==> src/rtl/strobe_gen_pkg.sv <==
// Shared definitions for the strobe generator: FSM state encoding and timer width.
package strobe_gen_pkg;

  typedef enum logic [1:0] {
    ST_IDLE = 2'd0,
    ST_HIGH = 2'd1,
    ST_LOW  = 2'd2
  } state_e;

  localparam int TIMER_W = 8;

endpackage

==> src/rtl/sat_updown_cnt.sv <==
// Saturating up/down counter holding the number of pending strobe requests.
// An increment that arrives while full without a same-cycle decrement is
// refused and reported on drop_o.
module sat_updown_cnt #(
  parameter int W = 3
) (
  input  logic         clk,
  input  logic         rst,
  input  logic         inc_i,
  input  logic         dec_i,
  output logic [W-1:0] cnt_o,
  output logic         drop_o
);

  logic [W-1:0] cnt_q, cnt_d;
  logic         full;

  // Full detection and drop reporting.
  always_comb begin
    full   = (cnt_q == {W{1'b1}});
    drop_o = inc_i && !dec_i && full;
  end

  // Next count: inc and dec together cancel; otherwise saturate at both ends.
  always_comb begin
    cnt_d = cnt_q;
    if (inc_i && !dec_i && !full)
      cnt_d = cnt_q + 1'b1;
    else if (dec_i && !inc_i && (cnt_q != '0))
      cnt_d = cnt_q - 1'b1;
  end

  // Count register with synchronous reset.
  always_ff @(posedge clk) begin
    if (rst) cnt_q <= '0;
    else     cnt_q <= cnt_d;
  end

  assign cnt_o = cnt_q;

endmodule

==> src/rtl/strobe_gen.sv <==
// Strobe generator: turns single-cycle trigger requests into fixed-width
// pulses with a guaranteed low gap, queueing requests that arrive while busy.
//
// state   | meaning
// --------+---------------------------------------------------------------
// IDLE    | no pulse in progress, waiting for a request
// HIGH    | strobe_out high, timer counts down the high time
// LOW     | strobe_out low, timer counts down the minimum gap
module strobe_gen
  import strobe_gen_pkg::*;
#(
  parameter int HIGH_CYCLES = 2,
  parameter int LOW_CYCLES  = 2,
  parameter int PEND_W      = 3
) (
  input  logic              clk,
  input  logic              rst,
  input  logic              trig,
  input  logic              clr_ovf,
  output logic              strobe_out,
  output logic              busy,
  output logic [PEND_W-1:0] pend_cnt,
  output logic              overflow
);

  localparam logic [TIMER_W-1:0] HIGH_LOAD = TIMER_W'(HIGH_CYCLES - 1);
  localparam logic [TIMER_W-1:0] LOW_LOAD  = TIMER_W'(LOW_CYCLES - 1);

  state_e             state_q, state_d;
  logic [TIMER_W-1:0] timer_q, timer_d;
  logic               strobe_q, strobe_d;
  logic               ovf_q, ovf_d;
  logic               pend_nz, req_avail, start;
  logic               use_pend, use_trig, cnt_inc, cnt_drop;

  // State, timer and registered outputs.
  always_ff @(posedge clk) begin
    if (rst) begin
      state_q  <= ST_IDLE;
      timer_q  <= '0;
      strobe_q <= 1'b0;
      ovf_q    <= 1'b0;
    end else begin
      state_q  <= state_d;
      timer_q  <= timer_d;
      strobe_q <= strobe_d;
      ovf_q    <= ovf_d;
    end
  end

  // Next state and timer; start marks every entry into HIGH.
  always_comb begin
    pend_nz   = (pend_cnt != '0);
    req_avail = pend_nz || trig;
    state_d   = state_q;
    timer_d   = timer_q;
    start     = 1'b0;
    case (state_q)
      ST_IDLE: begin
        if (req_avail) begin
          state_d = ST_HIGH;
          timer_d = HIGH_LOAD;
          start   = 1'b1;
        end
      end
      ST_HIGH: begin
        if (timer_q == '0) begin
          state_d = ST_LOW;
          timer_d = LOW_LOAD;
        end else begin
          timer_d = timer_q - 1'b1;
        end
      end
      ST_LOW: begin
        if (timer_q == '0) begin
          if (req_avail) begin
            state_d = ST_HIGH;
            timer_d = HIGH_LOAD;
            start   = 1'b1;
          end else begin
            state_d = ST_IDLE;
            timer_d = '0;
          end
        end else begin
          timer_d = timer_q - 1'b1;
        end
      end
      default: begin
        state_d = ST_IDLE;
        timer_d = '0;
      end
    endcase
  end

  // Request bookkeeping and output decode. Pending requests are served
  // before a same-cycle trig; a trig that starts a pulse directly never
  // touches the pending counter.
  always_comb begin
    use_pend = start && pend_nz;
    use_trig = start && !pend_nz && trig;
    cnt_inc  = trig && !use_trig;
    strobe_d = (state_d == ST_HIGH);
    ovf_d    = cnt_drop ? 1'b1 : (clr_ovf ? 1'b0 : ovf_q);
    busy     = (state_q != ST_IDLE);
  end

  sat_updown_cnt #(
    .W(PEND_W)
  ) u_pend_cnt (
    .clk   (clk),
    .rst   (rst),
    .inc_i (cnt_inc),
    .dec_i (use_pend),
    .cnt_o (pend_cnt),
    .drop_o(cnt_drop)
  );

  assign strobe_out = strobe_q;
  assign overflow   = ovf_q;

endmodule
==> config.mk <==
export PLATFORM = ihp-sg13g2
export DESIGN_NAME = strobe_gen
export DESIGN_NICKNAME = d
export VERILOG_FILES = /design/src/rtl/strobe_gen_pkg.sv /design/src/rtl/sat_updown_cnt.sv /design/src/rtl/strobe_gen.sv
export SDC_FILE = /design/constraint.sdc
export NUM_CORES = 1
export LEC_CHECK = 0
export ABC_AREA = 1
export BUFFER_PORTS_ARGS = -buffer_cell sg13g2_buf_2
export CAP_MARGIN = 20
export CELL_PAD_IN_SITES_DETAIL_PLACEMENT = 0
export CELL_PAD_IN_SITES_GLOBAL_PLACEMENT = 2
export CORE_MARGIN = 20
export CORE_UTILIZATION = 30
export DETAILED_ROUTE_END_ITERATION = 16
export MAX_ROUTING_LAYER = Metal4
export PLACE_DENSITY_LB_ADDON = 0.1
export SLEW_MARGIN = 20
export SYNTH_ARGS = -nofsm -noshare
export SYNTH_HDL_FRONTEND = slang
export SYNTH_SLANG_ARGS = --single-unit
==> constraint.sdc <==
create_clock -name clk -period 1.03 [get_ports clk]
set_clock_uncertainty 0.05 [all_clocks]
set_input_delay 0.103 -clock clk [delete_from_list [all_inputs] [get_ports clk]]
set_output_delay 0.103 -clock clk [all_outputs]
set_load 0.02 [all_outputs]
== After elaboration in Yosys (flattened, before gate mapping) ==
Index checks and enable logic that the tools add are counted.

* Bits in registers: 15
* Input bits: 4
* Output and inout port bits: 6
* Logic and storage cells: 51

* Add/sub/neg operators: 3
* Equality and inequality tests: 5
* Muxes and demuxes: 17
* Reduce and logical (&&, ||, !) cells: 21

{| class="wikitable"
|+ Operators by type and width
! operator !! number
|-
| $mux W8 || 3
|-
| $pmux W8 S3 || 1
|-
| $logic_and A1 B1 Y1 || 9
|-
| $logic_not A8 Y1 || 1
|-
| $sub A8 B1 Y8 const B || 1
|-
| $mux W1 || 6
|-
| $mux W2 || 3
|-
| $mux W3 || 2
|-
| $pmux W2 S3 || 1
|-
| $reduce_bool A2 Y1 || 3
|-
| $logic_not A1 Y1 || 5
|-
| $eq A2 B1 Y1 const B || 2
|-
| $add A3 B1 Y3 const B || 1
|-
| $eq A3 B3 Y1 const B || 1
|-
| $reduce_bool A3 Y1 || 1
|-
| $sub A3 B1 Y3 const B || 1
|-
| $eq A2 B2 Y1 const B || 1
|-
| $logic_not A2 Y1 || 1
|-
| $ne A2 B2 Y1 const B || 1
|-
| $pmux W1 S2 || 1
|-
| $logic_or A1 B1 Y1 || 1
|}

== Longest topological paths before layout ==
Gate-level depths: netlist of run 1.

* Depth after elaboration: 14
* Gate-level depth with buffers: 12
* Depth with buffers taken out: 12

== Modules after synthesis ==
From an unflattened synthesis of run 1, not the netlist that was laid out.

* Cells, all modules: 116
* Area total of the unflattened synthesis: 1545.9 um^2

{| class="wikitable"
|+ Modules (own cells, without submodules)
! module !! times used !! cells an instance !! area an instance (um^2) !! seq. area each (um^2)
|-
| strobe_gen || 1 || 83 || 1124.9 || 538.9
|-
| sat_updown_cnt || 1 || 33 || 420.9 || 147.0
|}

== Worst setup path before layout of run 1 ==
No wires, ideal clock.

* Path type: register -> register
* Start point: register state_q[0]
* End point: register timer_q[4]
* Library setup time: 0.123 ns
* Arrival: 1.007 ns
* Data required time: 0.857 ns
* Slack: -0.150 ns
* Stages on the path, launching flop included: 11
* Path buffers: 0
* Clock period less this slack: 1.180 ns
* Path through: dfrbpq_1 nor2_1 inv_1 nor2_2 nor2_1 inv_1 nor2_1 nand2b_1 or2_1 nand2_1 a21oi_1

* Longest elaborated chain between the ends: 2
* Elaborated cells between the ends (all ways): 5
* Those cells by class: 3 x eq/ne; 1 x mux; 1 x reduce/logical

{| class="wikitable"
|+ RTL lines
! element !! line !! text
|-
| start, declared || strobe_gen.sv:29 || <nowiki>state_e state_q, state_d;</nowiki>
|-
| start signal, assigned || strobe_gen.sv:44 || <nowiki>state_q <= state_d;</nowiki>
|-
| $eq A2 B2 Y1 (tied with other cells) || strobe_gen.sv:58 || <nowiki>case (state_q)</nowiki>
|-
| $pmux W8 S3 / $ne A2 B2 Y1 (equally long branches) || - ||
|-
| end signal, assigned || strobe_gen.sv:45 || <nowiki>timer_q <= timer_d;</nowiki>
|-
| end, declared || strobe_gen.sv:30 || <nowiki>logic [TIMER_W-1:0] timer_q, timer_d;</nowiki>
|}

Several ways; a longest one is shown, not always the timed one.
A chain may end at the register's enable or synchronous reset.

== Worst setup path after layout of run 1 ==
* Start point: register u_pend_cnt.cnt_q[1], in the netlist u_pend_cnt.cnt_o[1]
* End point: register u_pend_cnt.cnt_q[1], in the netlist u_pend_cnt.cnt_o[1]

* Longest elaborated chain between the ends: 13
* Elaborated cells between the ends (all ways): 24
* Those cells by class: 2 x add/sub; 1 x eq/ne; 5 x mux; 16 x reduce/logical

{| class="wikitable"
|+ RTL lines
! element !! line !! text
|-
| start, declared || sat_updown_cnt.sv:15 || <nowiki>logic [W-1:0] cnt_q, cnt_d;</nowiki>
|-
| start signal, assigned || sat_updown_cnt.sv:36 || <nowiki>else cnt_q <= cnt_d;</nowiki>
|-
| $reduce_bool A3 Y1 || sat_updown_cnt.sv:29, strobe_gen.sv:53 ||
|-
| $logic_or A1 B1 Y1 || strobe_gen.sv:54 || <nowiki>req_avail = pend_nz || trig;</nowiki>
|-
| $mux W1 || strobe_gen.sv:60, strobe_gen.sv:76 ||
|-
| $mux W1 || strobe_gen.sv:75 || <nowiki>if (timer_q == '0) begin</nowiki>
|-
| $pmux W1 S2 || strobe_gen.sv:58 ||
|-
| $logic_and A1 B1 Y1 (2 in series) || strobe_gen.sv:100 || <nowiki>use_trig = start && !pend_nz && trig;</nowiki>
|-
| $logic_not A1 Y1 || strobe_gen.sv:101 || <nowiki>cnt_inc = trig && !use_trig;</nowiki>
|-
| $logic_and A1 B1 Y1 || strobe_gen.sv:101 ||
|-
| $logic_not A1 Y1 || sat_updown_cnt.sv:29 || <nowiki>else if (dec_i && !inc_i && (cnt_q != '0))</nowiki>
|-
| $logic_and A1 B1 Y1 (2 in series) || sat_updown_cnt.sv:29 ||
|-
| $reduce_bool A2 Y1 (no line) || - ||
|}

Several ways; a longest one is shown, not always the timed one. The select of a mux whose other input is x is not followed.

==> results of run 1 <==
## sequential cells by signal, summed over array words and instances, names as in the netlist
register and flops:
timer_q 8, u_pend_cnt.cnt_o 3, state_q 2, overflow 1
## worst min-delay path: stages
cell      delay (ps)
buf_2             50
nand2b_1          60
a21oi_1           50
## synthesized netlist by cell type, drive strengths merged
library cell / count
a21o: 1
a21oi: 12
and2: 1
dfrbpq: 14
inv: 14
nand2: 20
nand2b: 3
nand3: 4
nand3b: 1
nand4: 1
nor2: 14
nor2b: 2
nor3: 4
nor4: 1
o21ai: 4
or2: 2
tiehi: 1
xnor2: 3
## worst max-delay path by stage
stage                                                 from                          endpoint  cells after the start
final                     u_pend_cnt.cnt_o[1]$_SDFFE_PP0P_  u_pend_cnt.cnt_o[1]$_SDFFE_PP0P_                     11
after global routing      u_pend_cnt.cnt_o[1]$_SDFFE_PP0P_  u_pend_cnt.cnt_o[1]$_SDFFE_PP0P_                     11
after CTS                 u_pend_cnt.cnt_o[0]$_SDFFE_PP0P_           timer_q[3]$_SDFFE_PP0P_                     10
after detailed placement                              trig  u_pend_cnt.cnt_o[1]$_SDFFE_PP0P_                     11
after global placement                                trig  u_pend_cnt.cnt_o[1]$_SDFFE_PP0P_                     11
after floorplan           u_pend_cnt.cnt_o[1]$_SDFFE_PP0P_  u_pend_cnt.cnt_o[1]$_SDFFE_PP0P_                     10
## cells by family after synthesis
kind of cell,Yosys count,share of synthesized area (%)
other,1,0.500
buffers and inverters,14,5.25
AND/OR/NAND/NOR,53,33.1
AO/OA/AOI/OAI,17,10.9
flip-flops,14,47.3
XOR/XNOR,3,3.00
## layer usage
metal	global-route usage [%]	up-vias	wire [um]
Metal1	-	480	-
Metal2	7.66	329	1490
Metal5	-	-	0
Metal4	0	0	7
Metal3	6.14	2	1350
## timing repair
| action | in CTS | in global routing |
|---|---|---|
| gates cloned | 0 | 0 |
| setup buffers | 9 | 6 |
| endpoints found under the setup margin | 11 | 12 |
| pin swaps | 9 | 12 |
| resized for setup | 8 | 21 |
## layout make-up
type                    count  area (um2)  share of cell area [%]
tie cells                  14         102                    4.66
multi-input cells          73         767                    35.2
flip-flops and latches     14         700                    32.1
inverters                  14        83.5                    3.83
repair buffers             62         494                    22.6
clock buffers               4        34.5                    1.58
## layout by cell type (no fill, tap or decap)
cell type / n
and2_1: 1
dfrbpq_1: 6
buf_2: 18
nand4_1: 1
dfrbpq_2: 8
buf_1: 47
buf_8: 1
nor2b_2: 2
xnor2_1: 3
nor2_2: 6
o21ai_1: 4
inv_2: 4
nand2_1: 11
nand2b_1: 3
nand3_1: 4
nand2_2: 9
a21oi_1: 5
a21oi_2: 7
nor2_1: 8
a21o_1: 1
nor4_2: 1
inv_1: 10
tiehi: 14
nand3b_1: 1
or2_1: 2
nor3_2: 4
## through the flow
stage	total power [mW]	utilization, %
global placement	2.58	43.6
floorplan	1.98	-
detailed placement	2.58	43.6
CTS	2.90	46.4
global route	3.36	49.1
finish	3.11	49.1
## power groups by stage
| stage | Combinational (mW) | Clock (mW) | Sequential [mW] |
|---|---|---|---|
| after floorplan | 0.773 | 0 | 1.21 |
| after global placement | 1.45 | 0 | 1.13 |
| after detailed placement | 1.45 | 0 | 1.13 |
| after CTS | 1.59 | 0.198 | 1.11 |
| after global routing | 2.02 | 0.219 | 1.13 |
| final | 1.81 | 0.186 | 1.12 |
==> results.toml, run 1 <==
[timing]
hold_viol = 0
finalCritPeriodShare_pct = 115
slew_violations = 0
drv_fanout = 0
fin_crit_ps = 1190
worst_slack_ps = -159
setup_viol = 10
max_freq_mhz = 841
fin_hold_ws_ps = 61.8
rsz0062_at_grt = "true"
tightest_slew_ps = 180
tns_ps = -984
max-slew-margin-rel_pct = 92.8

[worst_setup_path]
cp_slowest_stage_delay_ps = 210
crit_required_ps = 1060
crit_chain = "nor4_2 > nor2_2 > nand2_2 > nand3_1 > buf_1 > nand2_2 > nand2_2 > inv_1 > nand2_1 > nor2b_2 > nor2b_2"
r2r_slack_ps = -160
rr_endpoint = "u_pend_cnt.cnt_o[1]$_SDFFE_PP0P_"
crit_buf_inv = 2
r2r_cells = 11
crit_slowest_cell = "dfrbpq_2"
path_delay_family = "simple AND/OR/NAND/NOR gates"
cp_max_fo = 3
critical_path_class = "flop to flop"
cp-end-kind = "flop"
cp-start-kind = "flop"
worstReg2RegStart = "u_pend_cnt.cnt_o[1]$_SDFFE_PP0P_"
worst_path_most_repeated_cell = "nand2_2"
cp.arrival_ps = 1210

[drt]
first_iter_violations = 29
wl_per_cell_um = 15.7
drt_wl_total_um = 2840
vias = 811
firstDrtPassIters = 3
vias_per_cell = 4.48
final_antenna_net_count = 0
drcViolationCount = 0

[clocking]
hold_buffers = 0
ctsRootBufferMaster = "buf_2"
cts_max_path_buffers = 2
htree_num_levels = 1
clock_sinks = 14
cts.clk_slew.worst_paths_ps = 90
tritoncts = "done"
cts_buffers = 3
clock_latency_ps = 180

[power]
powerDensity_nw_per_um2 = 1430
internal_power_mw = 1.95
clockPowerShare_pct = 6.0
pwr-share-comb_pct = 58.1
ir_drop_mv = 20.0
seqPwrFrac_pct = 36.0
swShare_pct = 37.4
p_leak_nw = 146
switching_power_mw = 1.16

[layout]
final_cells = 181
area_growth_pct = 50.3
finalInstanceArea_um2 = 2180
layout-drive-gt1-share_pct = 33.1
nets = 186
fillCellCount = 295
num_antenna_cells = 0

[status]
violations = "negative setup slack"
status = "finished, violations left"

[synthesis]
synth.top_cell.area_share_pct = 47.3
synthTopCellsByArea = "dfrbpq_1 47%, nand2_1 8.0%, a21oi_1 7.5%"
synth_largest_area_cell = "dfrbpq_1"
ys_seq_elements = 14
avgSynthCellArea_um2 = 14.2
postSynthCellCount = 102
synthDistinctLibCells = 21
syn_area_um2 = 1450
yosysSeqAreaShare_pct = 47.3
ys_warn_count = 1

[floorplanning]
core_area_um2 = 4440
die-height_um = 110
start_util_pct = 32.7
tap_cells = 0
dieWidth_um = 110
num_rows = 17
die-area_um2 = 12000
ios = 10

[global_routing]
grtUsageTotal_pct = 4.75
grt_pass1_wl_um = 4690
antenna_found_initial = 0
overflow = 0
grt_pass1_vias = 897
grt_max_degree = 9

[place]
portBuffers = 9
hpwl_um = 2130
gp_congestion = 0.562
dp_cells = 164
pre_cts_ws_ps = -147
post_dp_cell_area_um2 = 1940

[job]
cap_violations = 0

[worst_hold_path]
min_path_type = "input port to flop"
holdPathEnd = "overflow$_SDFFE_PP0P_"
hp-start = "clr_ovf"
holdPathStages = 3
Power figures use the tool's default switching activity.
==> run 2: changes to the inputs <==
--- a/config.mk
+++ b/config.mk
@@ -11,7 +11,9 @@
 export CELL_PAD_IN_SITES_DETAIL_PLACEMENT = 0
 export CELL_PAD_IN_SITES_GLOBAL_PLACEMENT = 2
 export CORE_MARGIN = 20
-export CORE_UTILIZATION = 30
+export CORE_UTILIZATION = 34
+export CTS_BUF_LIST = sg13g2_buf_2
+export CTS_CLUSTER_SIZE = 5
 export DETAILED_ROUTE_END_ITERATION = 16
 export MAX_ROUTING_LAYER = Metal4
 export PLACE_DENSITY_LB_ADDON = 0.1
==> run 2 against run 1 <==
  * The run still ends with negative setup slack unresolved
  * Power fell by 0.82%
  * Die area is 7.6% lower
  * Sequential share of layout area is 0.77 points higher
  * Maximum frequency increased by 0.32%
  * Setup slack better by 3.8 ps
  * Critical path depth fell by 3
  * Register-to-register slack is essentially flat
  * Flip-flop and latch count unchanged
==> results.toml, run 2 (synthesis gave the netlist of run 1 again) <==
[status]
status = "finished, violations left"
violations = "negative setup slack"

[drt]
wl_per_cell_um = 15.8
drcViolationCount = 0
vias_per_cell = 4.58
vias = 802
firstDrtPassIters = 4
drt_wl_total_um = 2770
final_antenna_net_count = 0
first_iter_violations = 39

[power]
swShare_pct = 36.9
clockPowerShare_pct = 6.2
internal_power_mw = 1.95
ir_drop_mv = 10.9
p_leak_nw = 121
pwr-share-comb_pct = 57.2
powerDensity_nw_per_um2 = 1450
seqPwrFrac_pct = 36.7
switching_power_mw = 1.14

[layout]
largest_reg_flops = 8
layout_common_cells = "40 x buf_1, 18 x buf_2, 14 x tiehi"
layout-drive-gt1-share_pct = 33.1
multiInputGateArea_um2 = 742
nets = 180
area_growth_pct = 46.8
final_cells = 175
num_antenna_cells = 0
regArea_um2 = 700
regMostFlops = "timer_q"
fillCellCount = 235
layout_commonest_cell = "buf_1"

[clocking]
cts_max_path_buffers = 2
ctsRootBufferMaster = "buf_2"
clock_sinks = 14
cts_buffers = 3
cts.clk_slew.worst_paths_ps = 80
htree_num_levels = 1
clock_latency_ps = 180
hold_buffers = 0
tritoncts = "done"

[timing]
slew_violations = 0
worst_slack_ps = -155
setup_viol = 12
tightest_slew_ps = 185
drv_fanout = 0
max_freq_mhz = 844
rsz0062_at_grt = "true"
fin_crit_ps = 1180
hold_viol = 0
finalCritPeriodShare_pct = 115
max-slew-margin-rel_pct = 92.6

[floorplanning]
dieWidth_um = 105
ios = 10
start_util_pct = 37.0
tap_cells = 0
die-height_um = 105
num_rows = 16
die-area_um2 = 11100
core_area_um2 = 3920

[place]
portBuffers = 9
gp_congestion = 0.573
hpwl_um = 1990
dp_cells = 161
pre_cts_ws_ps = -133

[worst_setup_path]
cp-start-kind = "flop"
cp.arrival_ps = 1200
r2r_cells = 8
crit_slowest_cell = "dfrbpq_2"
cp-end-kind = "flop"
cp_slowest_stage_delay_ps = 210
crit_required_ps = 1040
critical_path_class = "flop to flop"
cp_max_fo = 3
crit_chain = "nor3_2 > nand3_1 > nand2_2 > nand3b_1 > a21oi_1 > nand2_2 > nor2b_2 > nor2b_2"

[global_routing]
antenna_found_initial = 0
grt_pass1_wl_um = 4330
grt_pass1_vias = 837
grtUsageTotal_pct = 4.92
grt_max_degree = 9
overflow = 0

[worst_hold_path]
min_path_type = "input port to flop"
holdPathStages = 2

[job]
cap_violations = 0
==> run 2: power by group through the flow <==
stage | combinational, mW | sequential, mW | clock (mW)
global route | 1.96 | 1.15 | 0.220
global placement | 1.37 | 1.14 | 0
floorplan | 0.773 | 1.21 | 0
detailed placement | 1.37 | 1.14 | 0
finish | 1.77 | 1.13 | 0.190
CTS | 1.51 | 1.13 | 0.202
==> run 2: final cells by class <==
| type | instances | area share [%] |
|---|---|---|
| multi-input combinational | 73 | 34.8 |
| sequential | 14 | 32.9 |
| timing repair buffer | 56 | 21.8 |
| tie | 14 | 4.77 |
| inverter | 14 | 4.00 |
| clock buffer | 4 | 1.70 |
==> run 2: layer usage <==
layer	track usage [%]	wire length, um	part of all wire, %
Metal2	8.42	1510	54
Metal3	5.98	1260	45
Metal4	0	2	0.072
Metal5	-	0	0
==> run 2: path summary, 6_finish.rpt <==
path                                start                               end  slack [ps]
hold / removal                        rst           timer_q[7]$_SDFFE_PP0P_          60
hold reg to reg     overflow$_SDFFE_PP0P_             overflow$_SDFFE_PP0P_         260
setup reg to reg  timer_q[5]$_SDFFE_PP0P_  u_pend_cnt.cnt_o[1]$_SDFFE_PP0P_        -150
setup / recovery  timer_q[5]$_SDFFE_PP0P_  u_pend_cnt.cnt_o[1]$_SDFFE_PP0P_        -150
==> run 2: through the flow <==
| step | hold WS, ps | utilization [%] | instance area [um2] | power (mW) | setup TNS, ps |
|---|---|---|---|---|---|
| after floorplan | 106 | - | 1560 | 1.98 | -122 |
| after global placement | 239 | 48.7 | 1910 | 2.51 | -614 |
| after detailed placement | 248 | 48.7 | 1910 | 2.51 | -705 |
| after CTS | 53.1 | 51.6 | 2020 | 2.84 | -1230 |
| after global routing | 56.3 | 54.4 | 2130 | 3.33 | -2330 |
| final | 63.8 | 54.4 | 2130 | 3.09 | -1120 |
==> run 2: repair_timing <==
action	in CTS	in global routing
setup buffers	9	5
gates resized for setup	8	20
endpoints found under the setup margin	11	14
pin swaps	12	13
==> run 2: critical path, delay by kind of cell (launching register included) <==
kind               cells  cell delay [ps]
AOI/OAI and AO/OA      1              150
and+or+nand+nor        7              670
DFF                    1              210
==> run 3: changes to the inputs <==
--- a/config.mk
+++ b/config.mk
@@ -16,7 +16,8 @@
 export CTS_CLUSTER_SIZE = 5
 export DETAILED_ROUTE_END_ITERATION = 16
 export MAX_ROUTING_LAYER = Metal4
-export PLACE_DENSITY_LB_ADDON = 0.1
+export PLACE_DENSITY = 0.82
+export SKIP_CTS_REPAIR_TIMING = 1
 export SLEW_MARGIN = 20
 export SYNTH_ARGS = -nofsm -noshare
 export SYNTH_HDL_FRONTEND = slang
==> run 3 against run 2 <==
  * The run still ends with negative setup slack unresolved
  * Flip-flop and latch count is the same
  * Critical endpoint unchanged
  * Routed wire length shrank 0.18%
  * Critical path depth grew 1
==> results.toml, run 3 (synthesis gave the netlist of run 1 again) <==
[place]
hpwl_um = 2120
gp_congestion = 0.577
portBuffers = 9

[timing]
max_freq_mhz = 826
fin_crit_ps = 1210
drv_fanout = 0
rsz0062_at_grt = "true"
worst_slack_ps = -180
slew_violations = 0
setup_viol = 11
hold_viol = 0
finalCritPeriodShare_pct = 118
tightest_slew_ps = 172
tns_ps = -1210
max-slew-margin-rel_pct = 93.2

[worst_setup_path]
critical_path_class = "flop to flop"
cp_slowest_stage_delay_ps = 210
path_delay_family = "simple AND/OR/NAND/NOR gates"
crit_buf_inv = 1
crit_chain = "nor4_2 > nor2_2 > nand2_2 > nand3_1 > buf_1 > a21oi_1 > nand2_1 > nor2b_2 > nor2b_2"
worst_path_most_repeated_cell = "nor2b_2"
cp-end-kind = "flop"
cp_max_fo = 4
r2r_slack_ps = -180
worstReg2RegStart = "u_pend_cnt.cnt_o[1]$_SDFFE_PP0P_"
cp-start-kind = "flop"
r2r_cells = 9
cp.arrival_ps = 1230
crit_slowest_cell = "dfrbpq_2"
rr_endpoint = "u_pend_cnt.cnt_o[1]$_SDFFE_PP0P_"
crit_required_ps = 1050

[clocking]
tritoncts = "done"
clock_sinks = 14
cts.clk_slew.worst_paths_ps = 90
cts_max_path_buffers = 2
htree_num_levels = 1
cts_buffers = 3
clock_latency_ps = 180
ctsRootBufferMaster = "buf_2"

[floorplanning]
die-area_um2 = 11100
ios = 10
num_rows = 16
tap_cells = 0
start_util_pct = 37.0
core_area_um2 = 3920
die-height_um = 105
dieWidth_um = 105

[layout]
num_antenna_cells = 0
largest_reg_flops = 8
layout_common_cells = "36 x buf_1, 17 x buf_2, 14 x tiehi"
multiInputGateArea_um2 = 742
layout-drive-gt1-share_pct = 31.0
layout_commonest_cell = "buf_1"
fillCellCount = 243
area_growth_pct = 40.6
nets = 173
regArea_um2 = 695
regMostFlops = "timer_q"

[drt]
vias_per_cell = 4.66
dr_wl_metal3_um = 1310
drcViolationCount = 0
final_antenna_net_count = 0
first_iter_violations = 28
vias = 783
wl_metal4_um = 45
wl_metal2_um = 1410
drt_wl_total_um = 2760
firstDrtPassIters = 4
wl_per_cell_um = 16.5

[worst_hold_path]
holdPathEnd = "overflow$_SDFFE_PP0P_"
holdPathStages = 3
min_path_type = "input port to flop"
hp-start = "clr_ovf"

[global_routing]
grt_max_degree = 9
grt_pass1_wl_um = 4280
grt_pass1_vias = 809
grtUsageTotal_pct = 4.93
overflow = 0
antenna_found_initial = 0

[power]
ir_drop_mv = 14.2
power.total_mw = 2.88
powerDensity_nw_per_um2 = 1410
p_leak_nw = 125

[status]
status = "finished, violations left"
violations = "negative setup slack"

[job]
cap_violations = 0
run 3: changes by cell type in the layout (fill, tap and decap cells not counted), sizes merged:
cell,change
buf,-7
run 3: area by class of cell:
cell class	count	share of cell area, %
clock buffer	4	1.78
inverter	14	4.27
multi-input combinational	73	36.4
sequential	14	34.0
tie	14	4.98
timing repair buffer	49	18.6
run 3: metal layers:
metal	vias up	GRT usage [%]	part of all wire, %
Metal2	322	8.24	51
Metal3	7	6.14	47
Metal4	0	0	1.6
Metal5	-	-	0
Metal1	454	-	-
run 3: worst reg2reg max path, delay by kind of cell (launching register included):
kind / cells / stage delay, ps
AND/OR/NAND/NOR: 7 / 660
buffers and inverters: 1 / 120
AO/OA/AOI/OAI: 1 / 70
flip-flops: 1 / 210
run 3: worst max-delay path by stage:
stage                                          start                                to  slack [ps]  cells after the start
CTS                          timer_q[3]$_SDFFE_PP0P_  u_pend_cnt.cnt_o[1]$_SDFFE_PP0P_        -160                      9
floorplan           u_pend_cnt.cnt_o[1]$_SDFFE_PP0P_  u_pend_cnt.cnt_o[1]$_SDFFE_PP0P_         -80                     10
detailed placement           timer_q[3]$_SDFFE_PP0P_  u_pend_cnt.cnt_o[1]$_SDFFE_PP0P_        -120                     11
global placement                                trig  u_pend_cnt.cnt_o[1]$_SDFFE_PP0P_        -110                     11
finish              u_pend_cnt.cnt_o[1]$_SDFFE_PP0P_  u_pend_cnt.cnt_o[1]$_SDFFE_PP0P_        -180                      9
global route        u_pend_cnt.cnt_o[2]$_SDFFE_PP0P_  u_pend_cnt.cnt_o[1]$_SDFFE_PP0P_        -280                      9
run 3: per-stage QoR:
step	utilization, %	hold slack, ps	setup slack (ps)	cell area (um2)	instances
2_1_floorplan	-	106	-82.7	1560	115
3_3_place_gp	48.3	240	-111	1890	159
3_5_place_dp	48.3	249	-120	1890	159
4_1_cts	49.3	51.7	-164	1930	163
5_1_grt	52.1	49.0	-276	2040	168
6_report	52.1	60.8	-180	2040	168
run 3: where the power goes:
part,switching [mW],internal (mW),total [mW]
sequential,0.0900,1.03,1.12
clock,0.118,0.0773,0.195
combinational,0.868,0.696,1.56
